===== src/rtl/ifu_pkg.sv =====
// Shared types for the instruction fetch unit: FSM state, buffered entry layout, fetch stride.
// Latency: n/a (types and constants only).
// Backpressure: n/a.
package ifu_pkg;

    localparam int IFU_ADDR_W  = 64;
    localparam int IFU_INSTR_W = 32;
    localparam int INSTR_BYTES = 4;

    typedef enum logic [0:0] {
        FETCH = 1'b0,
        FLUSH = 1'b1
    } ifu_state_t;

    typedef struct packed {
        logic [IFU_ADDR_W-1:0]  pc;
        logic [IFU_INSTR_W-1:0] data;
    } ifu_entry_t;

endpackage


===== src/rtl/ifu_fifo.sv =====
// DEPTH-entry {pc, data} FIFO with synchronous flush, occupancy count and flop-sourced head.
// Latency: a pushed entry is visible at head the cycle after the push edge.
// Backpressure: push is dropped when full unless a pop happens the same cycle; flush beats push/pop.
module ifu_fifo
    import ifu_pkg::*;
#(
    parameter  int DEPTH = 2,
    localparam int PW    = (DEPTH > 1) ? $clog2(DEPTH) : 1,
    localparam int CW    = $clog2(DEPTH + 1)
) (
    input  logic          clk,
    input  logic          reset,
    input  logic          flush,
    input  logic          push,
    input  ifu_entry_t    push_entry,
    input  logic          pop,
    output ifu_entry_t    head,
    output logic [CW-1:0] count,
    output logic          empty
);

    ifu_entry_t    mem [DEPTH];
    logic [PW-1:0] wr_ptr;
    logic [PW-1:0] rd_ptr;
    logic          do_push;
    logic          do_pop;

    function automatic logic [PW-1:0] ptr_inc(input logic [PW-1:0] p);
        return (p == PW'(DEPTH - 1)) ? '0 : p + 1'b1;
    endfunction

    assign empty   = (count == '0);
    assign do_pop  = pop && !empty;
    assign do_push = push && ((count != CW'(DEPTH)) || do_pop);
    assign head    = mem[rd_ptr];

    always_ff @(posedge clk or negedge reset) begin
        if (!reset) begin
            wr_ptr <= '0;
            rd_ptr <= '0;
            count  <= '0;
            for (int i = 0; i < DEPTH; i++) begin
                mem[i] <= '0;
            end
        end else if (flush) begin
            wr_ptr <= '0;
            rd_ptr <= '0;
            count  <= '0;
        end else begin
            if (do_push) begin
                mem[wr_ptr] <= push_entry;
                wr_ptr      <= ptr_inc(wr_ptr);
            end
            if (do_pop) begin
                rd_ptr <= ptr_inc(rd_ptr);
            end
            case ({do_push, do_pop})
                2'b10:   count <= count + 1'b1;
                2'b01:   count <= count - 1'b1;
                default: count <= count;
            endcase
        end
    end

endmodule


===== src/rtl/instr_fetch_unit.sv =====
// In-order instruction fetch: credit-limited imem requests, {pc,data} buffering, redirect flush.
// Latency: response to instr_* in 1 cycle; request issues in the cycle after a redirect if nothing is in flight.
// Backpressure: requests stop when buffered + in-flight reach DEPTH; optional IFU_PERF_CNT_EN adds perf_stall_cnt.
module instr_fetch_unit
    import ifu_pkg::*;
#(
    parameter int                ADDR_W       = IFU_ADDR_W,
    parameter int                INSTR_W      = IFU_INSTR_W,
    parameter logic [ADDR_W-1:0] RESET_VECTOR = 64'd0,
    parameter int                DEPTH        = 2
) (
    input  logic               clk,
    input  logic               reset,
    input  logic               redirect_valid,
    input  logic [ADDR_W-1:0]  redirect_pc,
    output logic               imem_req_valid,
    output logic [ADDR_W-1:0]  imem_req_addr,
    input  logic               imem_req_ready,
    input  logic               imem_rsp_valid,
    input  logic [INSTR_W-1:0] imem_rsp_data,
    output logic               instr_valid,
    output logic [INSTR_W-1:0] instr_data,
    output logic [ADDR_W-1:0]  instr_pc,
    input  logic               instr_ready
`ifdef IFU_PERF_CNT_EN
    ,
    output logic [31:0]        perf_stall_cnt
`endif
);

    localparam int            PW      = (DEPTH > 1) ? $clog2(DEPTH) : 1;
    localparam int            CW      = $clog2(DEPTH + 1);
    localparam logic [CW:0]   DEPTH_C = (CW + 1)'(DEPTH);

    ifu_state_t        state;
    logic [ADDR_W-1:0] fetch_pc;
    logic [ADDR_W-1:0] target_pc;
    logic [CW-1:0]     outstanding;
    logic [CW-1:0]     drop_cnt;
    logic [CW-1:0]     drop_nxt;
    logic [CW-1:0]     fifo_count;
    logic [CW:0]       in_use;
    logic [ADDR_W-1:0] tag_q [DEPTH];
    logic [PW-1:0]     tag_wr;
    logic [PW-1:0]     tag_rd;
    logic              req_fire;
    logic              rsp_take;
    logic              pop_fire;
    logic              fifo_empty;
    ifu_entry_t        push_entry;
    ifu_entry_t        fifo_head;

    function automatic logic [PW-1:0] tag_inc(input logic [PW-1:0] p);
        return (p == PW'(DEPTH - 1)) ? '0 : p + 1'b1;
    endfunction

    assign target_pc     = redirect_pc & ~ADDR_W'(INSTR_BYTES - 1);
    assign imem_req_addr = fetch_pc;
    assign instr_valid   = !fifo_empty;
    assign instr_pc      = fifo_head.pc;
    assign instr_data    = fifo_head.data;

    // The slot freed by this cycle's pop counts as credit, so a 1-cycle memory streams at full rate
    // while buffered + in-flight still never exceeds DEPTH after the edge.
    always_comb begin
        pop_fire       = instr_valid && instr_ready && !redirect_valid;
        in_use         = {1'b0, fifo_count} + {1'b0, outstanding} - {{CW{1'b0}}, pop_fire};
        imem_req_valid = reset && (state == FETCH) && !redirect_valid && (in_use < DEPTH_C);
        req_fire       = imem_req_valid && imem_req_ready;
        rsp_take       = imem_rsp_valid && (state == FETCH) && (outstanding != '0);
        push_entry     = '{pc: tag_q[tag_rd], data: imem_rsp_data};
        drop_nxt       = drop_cnt;
        if (state == FETCH) begin
            drop_nxt = outstanding - CW'(rsp_take);
        end else if (imem_rsp_valid && (drop_cnt != '0)) begin
            drop_nxt = drop_cnt - 1'b1;
        end
    end

    always_ff @(posedge clk or negedge reset) begin
        if (!reset) begin
            state       <= FETCH;
            fetch_pc    <= RESET_VECTOR;
            outstanding <= '0;
            drop_cnt    <= '0;
            tag_wr      <= '0;
            tag_rd      <= '0;
            for (int i = 0; i < DEPTH; i++) begin
                tag_q[i] <= '0;
            end
        end else begin
            case (state)
                FETCH: begin
                    if (redirect_valid) begin
                        fetch_pc    <= target_pc;
                        outstanding <= '0;
                        tag_wr      <= '0;
                        tag_rd      <= '0;
                        drop_cnt    <= drop_nxt;
                        state       <= (drop_nxt != '0) ? FLUSH : FETCH;
                    end else begin
                        if (req_fire) begin
                            tag_q[tag_wr] <= fetch_pc;
                            tag_wr        <= tag_inc(tag_wr);
                            fetch_pc      <= fetch_pc + ADDR_W'(INSTR_BYTES);
                        end
                        if (rsp_take) begin
                            tag_rd <= tag_inc(tag_rd);
                        end
                        case ({req_fire, rsp_take})
                            2'b10:   outstanding <= outstanding + 1'b1;
                            2'b01:   outstanding <= outstanding - 1'b1;
                            default: outstanding <= outstanding;
                        endcase
                    end
                end
                FLUSH: begin
                    // A second redirect only retargets; the stale responses still have to drain.
                    drop_cnt <= drop_nxt;
                    if (redirect_valid) begin
                        fetch_pc <= target_pc;
                    end
                    if (drop_nxt == '0) begin
                        state <= FETCH;
                    end
                end
                default: state <= FETCH;
            endcase
        end
    end

    ifu_fifo #(
        .DEPTH      (DEPTH)
    ) u_fifo (
        .clk        (clk),
        .reset      (reset),
        .flush      (redirect_valid),
        .push       (rsp_take && !redirect_valid),
        .push_entry (push_entry),
        .pop        (pop_fire),
        .head       (fifo_head),
        .count      (fifo_count),
        .empty      (fifo_empty)
    );

`ifdef IFU_PERF_CNT_EN
    always_ff @(posedge clk or negedge reset) begin
        if (!reset) begin
            perf_stall_cnt <= '0;
        end else if (!instr_valid && (perf_stall_cnt != 32'hFFFF_FFFF)) begin
            perf_stall_cnt <= perf_stall_cnt + 32'd1;
        end
    end
`endif

endmodule


===== config.mk =====
export PLATFORM = asap7
export DESIGN_NAME = instr_fetch_unit
export DESIGN_NICKNAME = d
export VERILOG_FILES = /design/src/rtl/ifu_pkg.sv /design/src/rtl/ifu_fifo.sv /design/src/rtl/instr_fetch_unit.sv
export SDC_FILE = /design/constraint.sdc
export NUM_CORES = 1
export LEC_CHECK = 0
export BUFFER_PORTS_ARGS = -buffer_cell BUFx2_ASAP7_75t_R
export CAP_MARGIN = 0
export CORE_MARGIN = 1.5
export CORE_UTILIZATION = 30
export CORNER = TC
export DETAILED_ROUTE_END_ITERATION = 12
export GPL_TIMING_DRIVEN = 1
export PLACE_DENSITY = 0.46
export SLEW_MARGIN = 30
export SYNTH_ARGS = -nofsm -noshare
export SYNTH_HDL_FRONTEND = slang
export SYNTH_SLANG_ARGS = --single-unit
export TNS_END_PERCENT = 20

===== constraint.sdc =====
# times in ps, capacitances in fF
create_clock -name clk -period 1010 [get_ports clk]
set_clock_uncertainty 15 [all_clocks]
set_input_delay 151.5 -clock clk [delete_from_list [all_inputs] [get_ports clk]]
set_output_delay 151.5 -clock clk [all_outputs]
set_load 3 [all_outputs]

==> results of run 1 <==
critical path: stages:
cell and delay, ps:
BUFx2 43, INVx1 106, AND2x2 47, BUFx6f 52, AND5x1 60, BUFx2 28
per-stage QoR:
step / total power [uW] / utilization, %
global placement: 1451 / 33.71
global route: 1894 / 35.37
detailed placement: 1461 / 33.97
finish: 1823 / 35.37
floorplan: 1286 / -
CTS: 1837 / 35.04
how the worst max path moves through the flow:
stage,endpoint,depth (start not counted)
floorplan,imem_req_valid,5
global route,imem_req_valid,6
CTS,imem_req_valid,6
finish,imem_req_valid,6
global placement,tag_q[9],7
detailed placement,imem_req_valid,6
power groups by stage:
stage	sequential, uW	combinational [uW]	clock, uW
detailed placement	767	694	0
finish	756	691	375
global route	766	732	397
floorplan	744	542	0
global placement	766	686	0
CTS	757	697	383
placed cells by master (no fill, tap or decap), types with 18 or more instances in the layout:
master,n
BUFx2,257
INVx1,235
OA21x2,328
AO21x1,251
TIEHIx1,385
OR4x1,39
OAI21x1,32
OR3x1,60
NOR2x1,98
OR2x2,19
AND2x2,102
BUFx16f,27
AOI21x1,18
NAND2x1,293
AOI22x1,23
DFFASRHQNx1,385
routing by layer:
layer | up-vias | global-route usage [%] | share of wire, %
M6 | 0 | 0 | 0
M4 | 177 | 2.433 | 9.0
M7 | - | 0 | 0
M5 | 0 | 1.233 | 2.4
M3 | 1076 | 15.25 | 46
M2 | 12318 | 19.81 | 43
M1 | 7688 | - | -
registers in the layout, summed over array words and instances, names as in the netlist:
name,flops
u_fifo.wr_ptr,1
imem_req_addr,62
state,1
drop_cnt,2
u_fifo.mem,188
tag_wr,1
tag_q,124
u_fifo.count,2
outstanding,2
u_fifo.rd_ptr,1
tag_rd,1
final cells by class:
cell class / instances / area (um2)
Timing Repair Buffer: 297 / 27.29
Inverter: 235 / 10.28
Sequential cell: 385 / 145.9
Clock buffer: 35 / 9.346
Tap cell: 291 / 8.486
Clock inverter: 10 / 1.225
Multi-Input combinational cell: 1344 / 129.1
Fill cell: 4906 / 637.3
Tie cell: 389 / 17.01
cell families (layout without fill, tap and decap cells):
| group | count (synthesis) | count (layout) | share of synthesized area (%) |
|---|---|---|---|
| AO/OA/AOI/OAI | 702 | 702 | 24.11 |
| XOR/XNOR | 1 | 1 | 0.05383 |
| buffers and inverters | 403 | 577 | 7.644 |
| flip-flops | 385 | 385 | 48.99 |
| other | 2 | 389 | 0.02936 |
| AND/OR/NAND/NOR | 641 | 641 | 19.17 |
==> metrics.cfg, run 1 <==
[pwr]
p_leak_uw=0.2490
combPwrFrac_pct=37.9
power.share.switching_pct=34.66
ir_worst_vdd_v=0.001813
power.switching_uw=631.7
power.internal_uw=1191
pwr-share-clk_pct=20.6
power_density_nw_per_um2=5227
sequentialPowerShare_pct=41.5

[synthesis]
yosys.area.top_type_share_pct=48.99
synthTopCellsByArea=DFFASRHQNx1 49%, OA21x2 11%, NAND2x1 8.6%
yosysUniqueCellTypes=36
yosysWarningCount=1
yosys.area.top_type=DFFASRHQNx1
ys_seq_area_share_pct=48.99
syn_avg_cell_area_um2=0.1396
syn_area_um2=297.9
synthFlopType=DFFASRHQNx1
yosysMostFrequentCell=DFFASRHQNx1
synthTopCellsByCount=385 x DFFASRHQNx1, 328 x OA21x2, 293 x NAND2x1, 252 x AO21x1, 235 x INVx1
synth_cells=2134
synth-seq-cells=385
synthArstFlopShare_pct=100.0

[timing]
final.setup.tns_ps=0
timing.hold.ws_ps=42.76
min_period_over_period_pct=71.13
worst_pin_slew_ps=231.3
hold_viol_final=0
fmax_mhz=1392
fin_crit_ps=718.4
setup_slack_ps=291.6
drv_slew=0
finalSetupViolCount=0
rsz0062_at_grt=no
max_slew_margin_pct=27.73

[die]
die_h_um=34.51
die_w_um=34.51
io_pins=264
core_area_um2=986.0
die-area_um2=1191
start_util_pct=30.21
num_rows=116

[placed_design]
dp_slack_ps=322.0
io_buffers=257
dp.cells=2933
place_area_um2=334.9
hpwl_um=5589
gp_congestion=0.5315

[finish]
area_delta_synth_final_pct=17.05
insertedDiodeCount=0
final_cell_area_um2=348.7
drive_gt1_share_pct=30.43
final_cells=2986
fin_nets=2779

[clock_tree]
cts.sinks=385
cts_resized=0
clk_pin_slew_ps=16
htree_levels=1
cts_tree=done
cts_buffers=25
holdBufCountCts=0
postCtsSetupBuffers=0
clk_latency_ps=102
clock_path_buffers=3
cts-root-buf=BUFx8

[critical_path]
crit-reg2reg-launch=imem_req_addr[5]
worstPathMaxFanout=95
r2r_end=imem_req_addr[62]
crit_type=in -> out
reg2reg_depth=6
rrSetupSlack_ps=510
required_ps=844
arrival_ps=552
start_kind=input port
worstSetupStartpoint=redirect_valid
cp-end-kind=output port

[drt]
via_per_inst=7.120
m2Wirelength_um=3476
routed-wl-m3_um=3722
routed_wl_um=8123
antenna_left=0
drcViolationCount=0
vias=21259
drtPass1Iterations=3
wl_m4_um=730
wl_per_cell_um=2.720
drtIter0Drc=449

[global_route]
grt_pass1_vias=18604
grt_first_pass_wirelength_um=11820
grt_max_degree=147
grt-ovfl-total=0
grt_usage_pct=7.907

[hold_path]
hold_path_class=in -> async

[outcome]
status=complete, no violations

[flow_run]
cap_violations=0

(Power assumes the default switching activity.)
==> run 2: changes to the inputs <==
PLACE_DENSITY = 0.47   (was 0.46)
clock period = 650 ps   (was 1010 ps; I/O delays follow)
==> run 2 against run 1 <==
Effect of this change:
- routed wire length is 0.95% lower
- worst setup slack worse by 140 ps
- die area stayed put
- cell count is 0.64% higher
- core utilization is 0.065 points lower
- clock power is 52% higher
- first-iteration DRC count is 11% lower
==> metrics.cfg, run 2 (same netlist as run 1, synthesis figures left out) <==
[critical_path]
worstPathMaxFanout=94  ; -1.1%
crit-reg2reg-launch=imem_req_addr[5]
crit_type=reg -> out
start_kind=flip-flop
reg2reg_depth=6  ; unchanged
r2r_end=imem_req_addr[62]
rrSetupSlack_ps=152  ; -358 ps
required_ps=538  ; -306 ps
cp-end-kind=output port
arrival_ps=387  ; -165 ps

[global_route]
grt_max_degree=130  ; -12%
grt_pass1_vias=18827  ; +1.2%
grt_first_pass_wirelength_um=11770  ; -0.41%
grt_usage_pct=7.876  ; -0.031 points
grt-ovfl-total=0  ; unchanged

[finish]
largest_register_ffs=188  ; unchanged
drive_gt1_share_pct=30.91  ; +0.49 points
insertedDiodeCount=0  ; unchanged
area_delta_synth_final_pct=16.84
layout_common_cells=385 x DFFASRHQNx1, 385 x TIEHIx1, 328 x OA21x2, 293 x NAND2x1, 278 x BUFx2
final_cells=3005  ; +0.64%
top_register=u_fifo.mem
fin_nets=2799  ; +0.72%
final_cell_area_um2=348.1  ; -0.18%

[timing]
hold_viol_final=0  ; unchanged
min_period_over_period_pct=76.77
max_slew_margin_pct=31.85  ; +4.1 points
rsz0062_at_grt=no
final.setup.tns_ps=0  ; unchanged
fin_crit_ps=499.0
fmax_mhz=2004
drv_slew=0  ; unchanged
worst_pin_slew_ps=218.1  ; -13.19 ps
finalSetupViolCount=0  ; unchanged
timing.hold.ws_ps=7.776  ; -34.98 ps

[drt]
wl_per_cell_um=2.678  ; -1.6%
drcViolationCount=0  ; unchanged
via_per_inst=7.025  ; -1.3%
vias=21111  ; -0.70%
drtIter0Drc=401  ; -11%
drtPass1Iterations=4  ; +1
routed_wl_um=8046  ; -0.95%
antenna_left=0  ; unchanged

[clock_tree]
cts-root-buf=BUFx8
clk_pin_slew_ps=17  ; +2 ps
holdBufCountCts=16  ; +16
cts_tree=done
cts_resized=0  ; unchanged
clock_path_buffers=3  ; unchanged
clk_latency_ps=97  ; -5 ps
postCtsSetupBuffers=0  ; unchanged
htree_levels=1  ; unchanged
cts_buffers=24  ; -4.0%
cts.sinks=385  ; unchanged

[die]
die-area_um2=1191  ; unchanged
io_pins=264  ; unchanged
die_w_um=34.51  ; unchanged
num_rows=116  ; unchanged
core_area_um2=986.0  ; unchanged
start_util_pct=30.21  ; unchanged
die_h_um=34.51  ; unchanged

[placed_design]
hpwl_um=5595  ; about the same
place_area_um2=334.6  ; -0.11%
gp_congestion=0.5474  ; +3.0%
io_buffers=257  ; unchanged
dp.cells=2938  ; +0.17%

[hold_path]
hold_end=imem_req_addr[48]
hold_path_class=in -> reg
worstHoldStart=redirect_pc[48]
min_path_cells=3

[pwr]
ir_worst_vdd_v=0.002264  ; +25%
power_density_nw_per_um2=8083  ; +55%
p_leak_uw=0.2448  ; -1.7%

[flow_run]
cap_violations=0  ; unchanged

[outcome]
status=complete, no violations

## run 2: cell types whose count changed in the layout (fill, tap and decap cells not counted), sizes merged
cell and change:
BUF +23, CKINVDC -1, INV -3
## run 2: routing by layer
| metal | vias to the layer above | wire length [um] | global-route usage [%] |
|---|---|---|---|
| M5 | 0 | 185 | 1.127 |
| M1 | 7727 | - | - |
| M6 | 0 | 0 | 0 |
| M2 | 12172 | 3422 | 19.47 |
| M4 | 189 | 714 | 2.485 |
| M7 | - | 0 | 0 |
| M3 | 1023 | 3724 | 15.43 |
## run 2: per-stage QoR
stage / power [uW] / util, % / setup slack (ps)
after floorplan: 1998 / - / 261.8
after global placement: 2257 / 33.89 / 136.7
after detailed placement: 2268 / 33.93 / 134.7
after CTS: 2839 / 35.07 / 150.3
after global routing: 2926 / 35.30 / 133.7
final: 2813 / 35.30 / 151.0
## run 2: final cells by class
| type | count | area [um2] |
|---|---|---|
| inverters | 235 | 10.28 |
| clock buffers | 37 | 9.521 |
| flip-flops and latches | 385 | 145.9 |
| repair buffers | 318 | 27.16 |
| multi-input cells | 1344 | 129.1 |
| tie cells | 389 | 17.01 |
| well taps | 291 | 8.486 |
| clock inverters | 6 | 0.5395 |
| fillers | 4896 | 637.9 |
## run 2: worst max-delay path by stage
stage | slack (ps) | end | depth (start not counted) | startpoint
after floorplan | 262 | imem_req_addr[5] | 8 | instr_ready
after global placement | 137 | imem_req_addr[44] | 8 | redirect_valid
after detailed placement | 135 | imem_req_addr[42] | 8 | redirect_valid
after CTS | 150 | instr_data[26] | 4 | u_fifo.rd_ptr
after global routing | 134 | instr_data[7] | 4 | u_fifo.rd_ptr
final | 151 | instr_data[7] | 4 | u_fifo.rd_ptr
## run 2: worst max-delay path, stage by stage, from the launching register on
cell and delay (ps):
DFFASRHQNx1 88, BUFx6f 49, NAND2x1 43, OA21x2 29, BUFx2 26
## run 2: where the power goes
part	internal [uW]	switching (uW)	total (uW)
clock	309	260	569
combinational	549	521	1070
sequential	989	186	1180
==> run 3: changes to the inputs <==
clock period = 400 ps   (was 650 ps; I/O delays follow)
==> run 3 against run 2 <==
Effect of this change:
- the run now ends with negative setup slack unresolved
- cell count grew 8.9%
- sequential power rose by 58%
- register-to-register slack lost 140 ps
- routed wire length rose by 3.2%
- core utilization up 2.1 points
- critical path type unchanged
- largest power group is now combinational cells
- highest routed layer unchanged
==> metrics.cfg, run 3 (same netlist as run 1, synthesis figures left out) <==
[outcome]
status=complete, but fails checks
failed_checks=negative setup slack

[finish]
drive_gt1_share_pct=37.50  ; +6.6 points
layout_common_cells=459 x BUFx2, 385 x DFFASRHQNx1, 385 x TIEHIx1, 328 x OA21x2, 283 x NAND2x1
top_register=u_fifo.mem
final_util_pct=37.44  ; +2.1 points
insertedDiodeCount=0  ; unchanged
area_delta_synth_final_pct=23.90
largest_register_ffs=188  ; unchanged
final_common_cell=BUFx2
fin_nets=3065  ; +9.5%

[clock_tree]
htree_levels=1  ; unchanged
clk_latency_ps=99  ; +2 ps
clock_path_buffers=3  ; unchanged
cts_buffers=24  ; unchanged
clk_pin_slew_ps=18  ; about the same
cts-root-buf=BUFx8
cts.sinks=385  ; unchanged
cts_tree=done

[die]
die-area_um2=1191  ; unchanged
die_h_um=34.51  ; unchanged
io_pins=264  ; unchanged
core_area_um2=986.0  ; unchanged
num_rows=116  ; unchanged
die_w_um=34.51  ; unchanged
start_util_pct=30.21  ; unchanged

[drt]
drtIter0Drc=474  ; +18%
drtPass1Iterations=4  ; unchanged
wl_m4_um=700  ; -2.0%
routed_wl_um=8300  ; +3.2%
m2Wirelength_um=3558  ; +4.0%
wl_per_cell_um=2.537  ; -5.3%
via_per_inst=6.892  ; -1.9%
drcViolationCount=0  ; unchanged
routed-wl-m3_um=3866  ; +3.8%
antenna_left=0  ; unchanged
vias=22551  ; +6.8%

[timing]
worst_pin_slew_ps=176.4  ; -41.63 ps
hold_viol_final=0  ; unchanged
setup_slack_ps=-7.650  ; -158.6 ps
finalSetupViolCount=36  ; +36
fmax_mhz=2453
max_slew_margin_pct=44.86  ; +13 points
fin_crit_ps=407.6
rsz0062_at_grt=yes
drv_slew=0  ; unchanged
final.setup.tns_ps=-140.1  ; -140.1 ps
timing.hold.ws_ps=4.546  ; -3.231 ps
min_period_over_period_pct=101.9

[hold_path]
min_path_cells=5  ; +2
worstHoldStart=redirect_pc[57]
hold_path_class=in -> reg
hold_end=imem_req_addr[57]

[pwr]
p_total_uw=4709  ; +67%
ir_worst_vdd_v=0.004063  ; +79%
power.internal_uw=3090  ; +67%
combPwrFrac_pct=40.8  ; +2.8 points
pwr-share-clk_pct=19.5  ; -0.7 points
sequentialPowerShare_pct=39.7  ; -2.1 points
power.switching_uw=1619  ; +67%
power_density_nw_per_um2=12760  ; +58%
p_leak_uw=0.2686  ; +9.7%
power.share.switching_pct=34.38  ; about the same

[critical_path]
rrSetupSlack_ps=10  ; -142 ps
start_kind=flip-flop
crit-reg2reg-launch=imem_req_addr[23]
reg2reg_depth=8  ; +2
arrival_ps=333  ; -54 ps
crit_type=reg -> out
worstPathMaxFanout=50  ; -47%
required_ps=325  ; -212 ps
r2r_end=imem_req_addr[61]
cp-end-kind=output port

[global_route]
grt-ovfl-total=0  ; unchanged
grt_max_degree=95  ; -27%
grt_first_pass_wirelength_um=12230  ; +3.9%
grt_usage_pct=8.123  ; +0.25 points
grt_pass1_vias=20261  ; +7.6%

[placed_design]
io_buffers=257  ; unchanged
hpwl_um=5970  ; +6.7%
gp_congestion=0.5605  ; +2.4%
dp_slack_ps=17.06  ; -117.6 ps

[flow_run]
cap_violations=0  ; unchanged

[run 3: cell type report]
class / count / area, um2
well taps: 291 / 8.486
multi-input cells: 1344 / 129.7
clock inverters: 9 / 0.7873
inverters: 235 / 10.29
repair buffers: 584 / 47.66
flip-flops and latches: 385 / 145.9
clock buffers: 35 / 9.215
fillers: 4928 / 616.9
tie cells: 389 / 17.01
[run 3: repair_timing]
item,in CTS,in global routing
setup endpoints to repair,74,94
setup buffers,1,0
gates resized for setup,11,21
gates cloned,0,0
hold endpoints to repair,181,2
hold buffers,201,2
pin swaps,0,3
[run 3: worst max path at each step]
stage / from / to / cells past startpoint / slack [ps]
CTS: u_fifo.rd_ptr / instr_pc[23] / 5 / -5
finish: u_fifo.rd_ptr / instr_data[1] / 5 / -8
floorplan: imem_req_addr[5] / imem_req_addr[63] / 8 / 21
global placement: imem_req_addr[5] / imem_req_addr[24] / 7 / 17
global route: u_fifo.rd_ptr / instr_pc[24] / 5 / -24
detailed placement: redirect_valid / tag_q[117] / 8 / 17
[run 3: through the flow]
step	area, um2	instances
floorplan	314.8	2521
global placement	342.0	3021
detailed placement	342.0	3021
CTS	367.0	3267
global route	369.1	3272
finish	369.1	3272
[run 3: per-layer routing]
| metal | GRT usage [%] | share of wire (%) |
|---|---|---|
| M5 | 1.137 | 2.1 |
| M6 | 0 | 0 |
| M2 | 20.46 | 43 |
| M4 | 2.100 | 8.4 |
| M3 | 15.98 | 47 |
| M7 | 0 | 0 |
[run 3: worst max-delay path: stages (launching register included)]
cell and delay [ps]:
DFFASRHQNx1 61, BUFx6f 27, BUFx12f 31, NAND2x1 31, OA21x2 25, BUFx2 23
[run 3: power by group through the flow]
| stage | registers [uW] | logic [uW] | clock network, uW |
|---|---|---|---|
| 3_3_place_gp | 1890 | 1830 | 0 |
| 2_1_floorplan | 1880 | 1370 | 0 |
| 4_1_cts | 1870 | 1930 | 939 |
| 3_5_place_dp | 1890 | 1850 | 0 |
| 6_report | 1870 | 1920 | 920 |
| 5_1_grt | 1890 | 2030 | 972 |
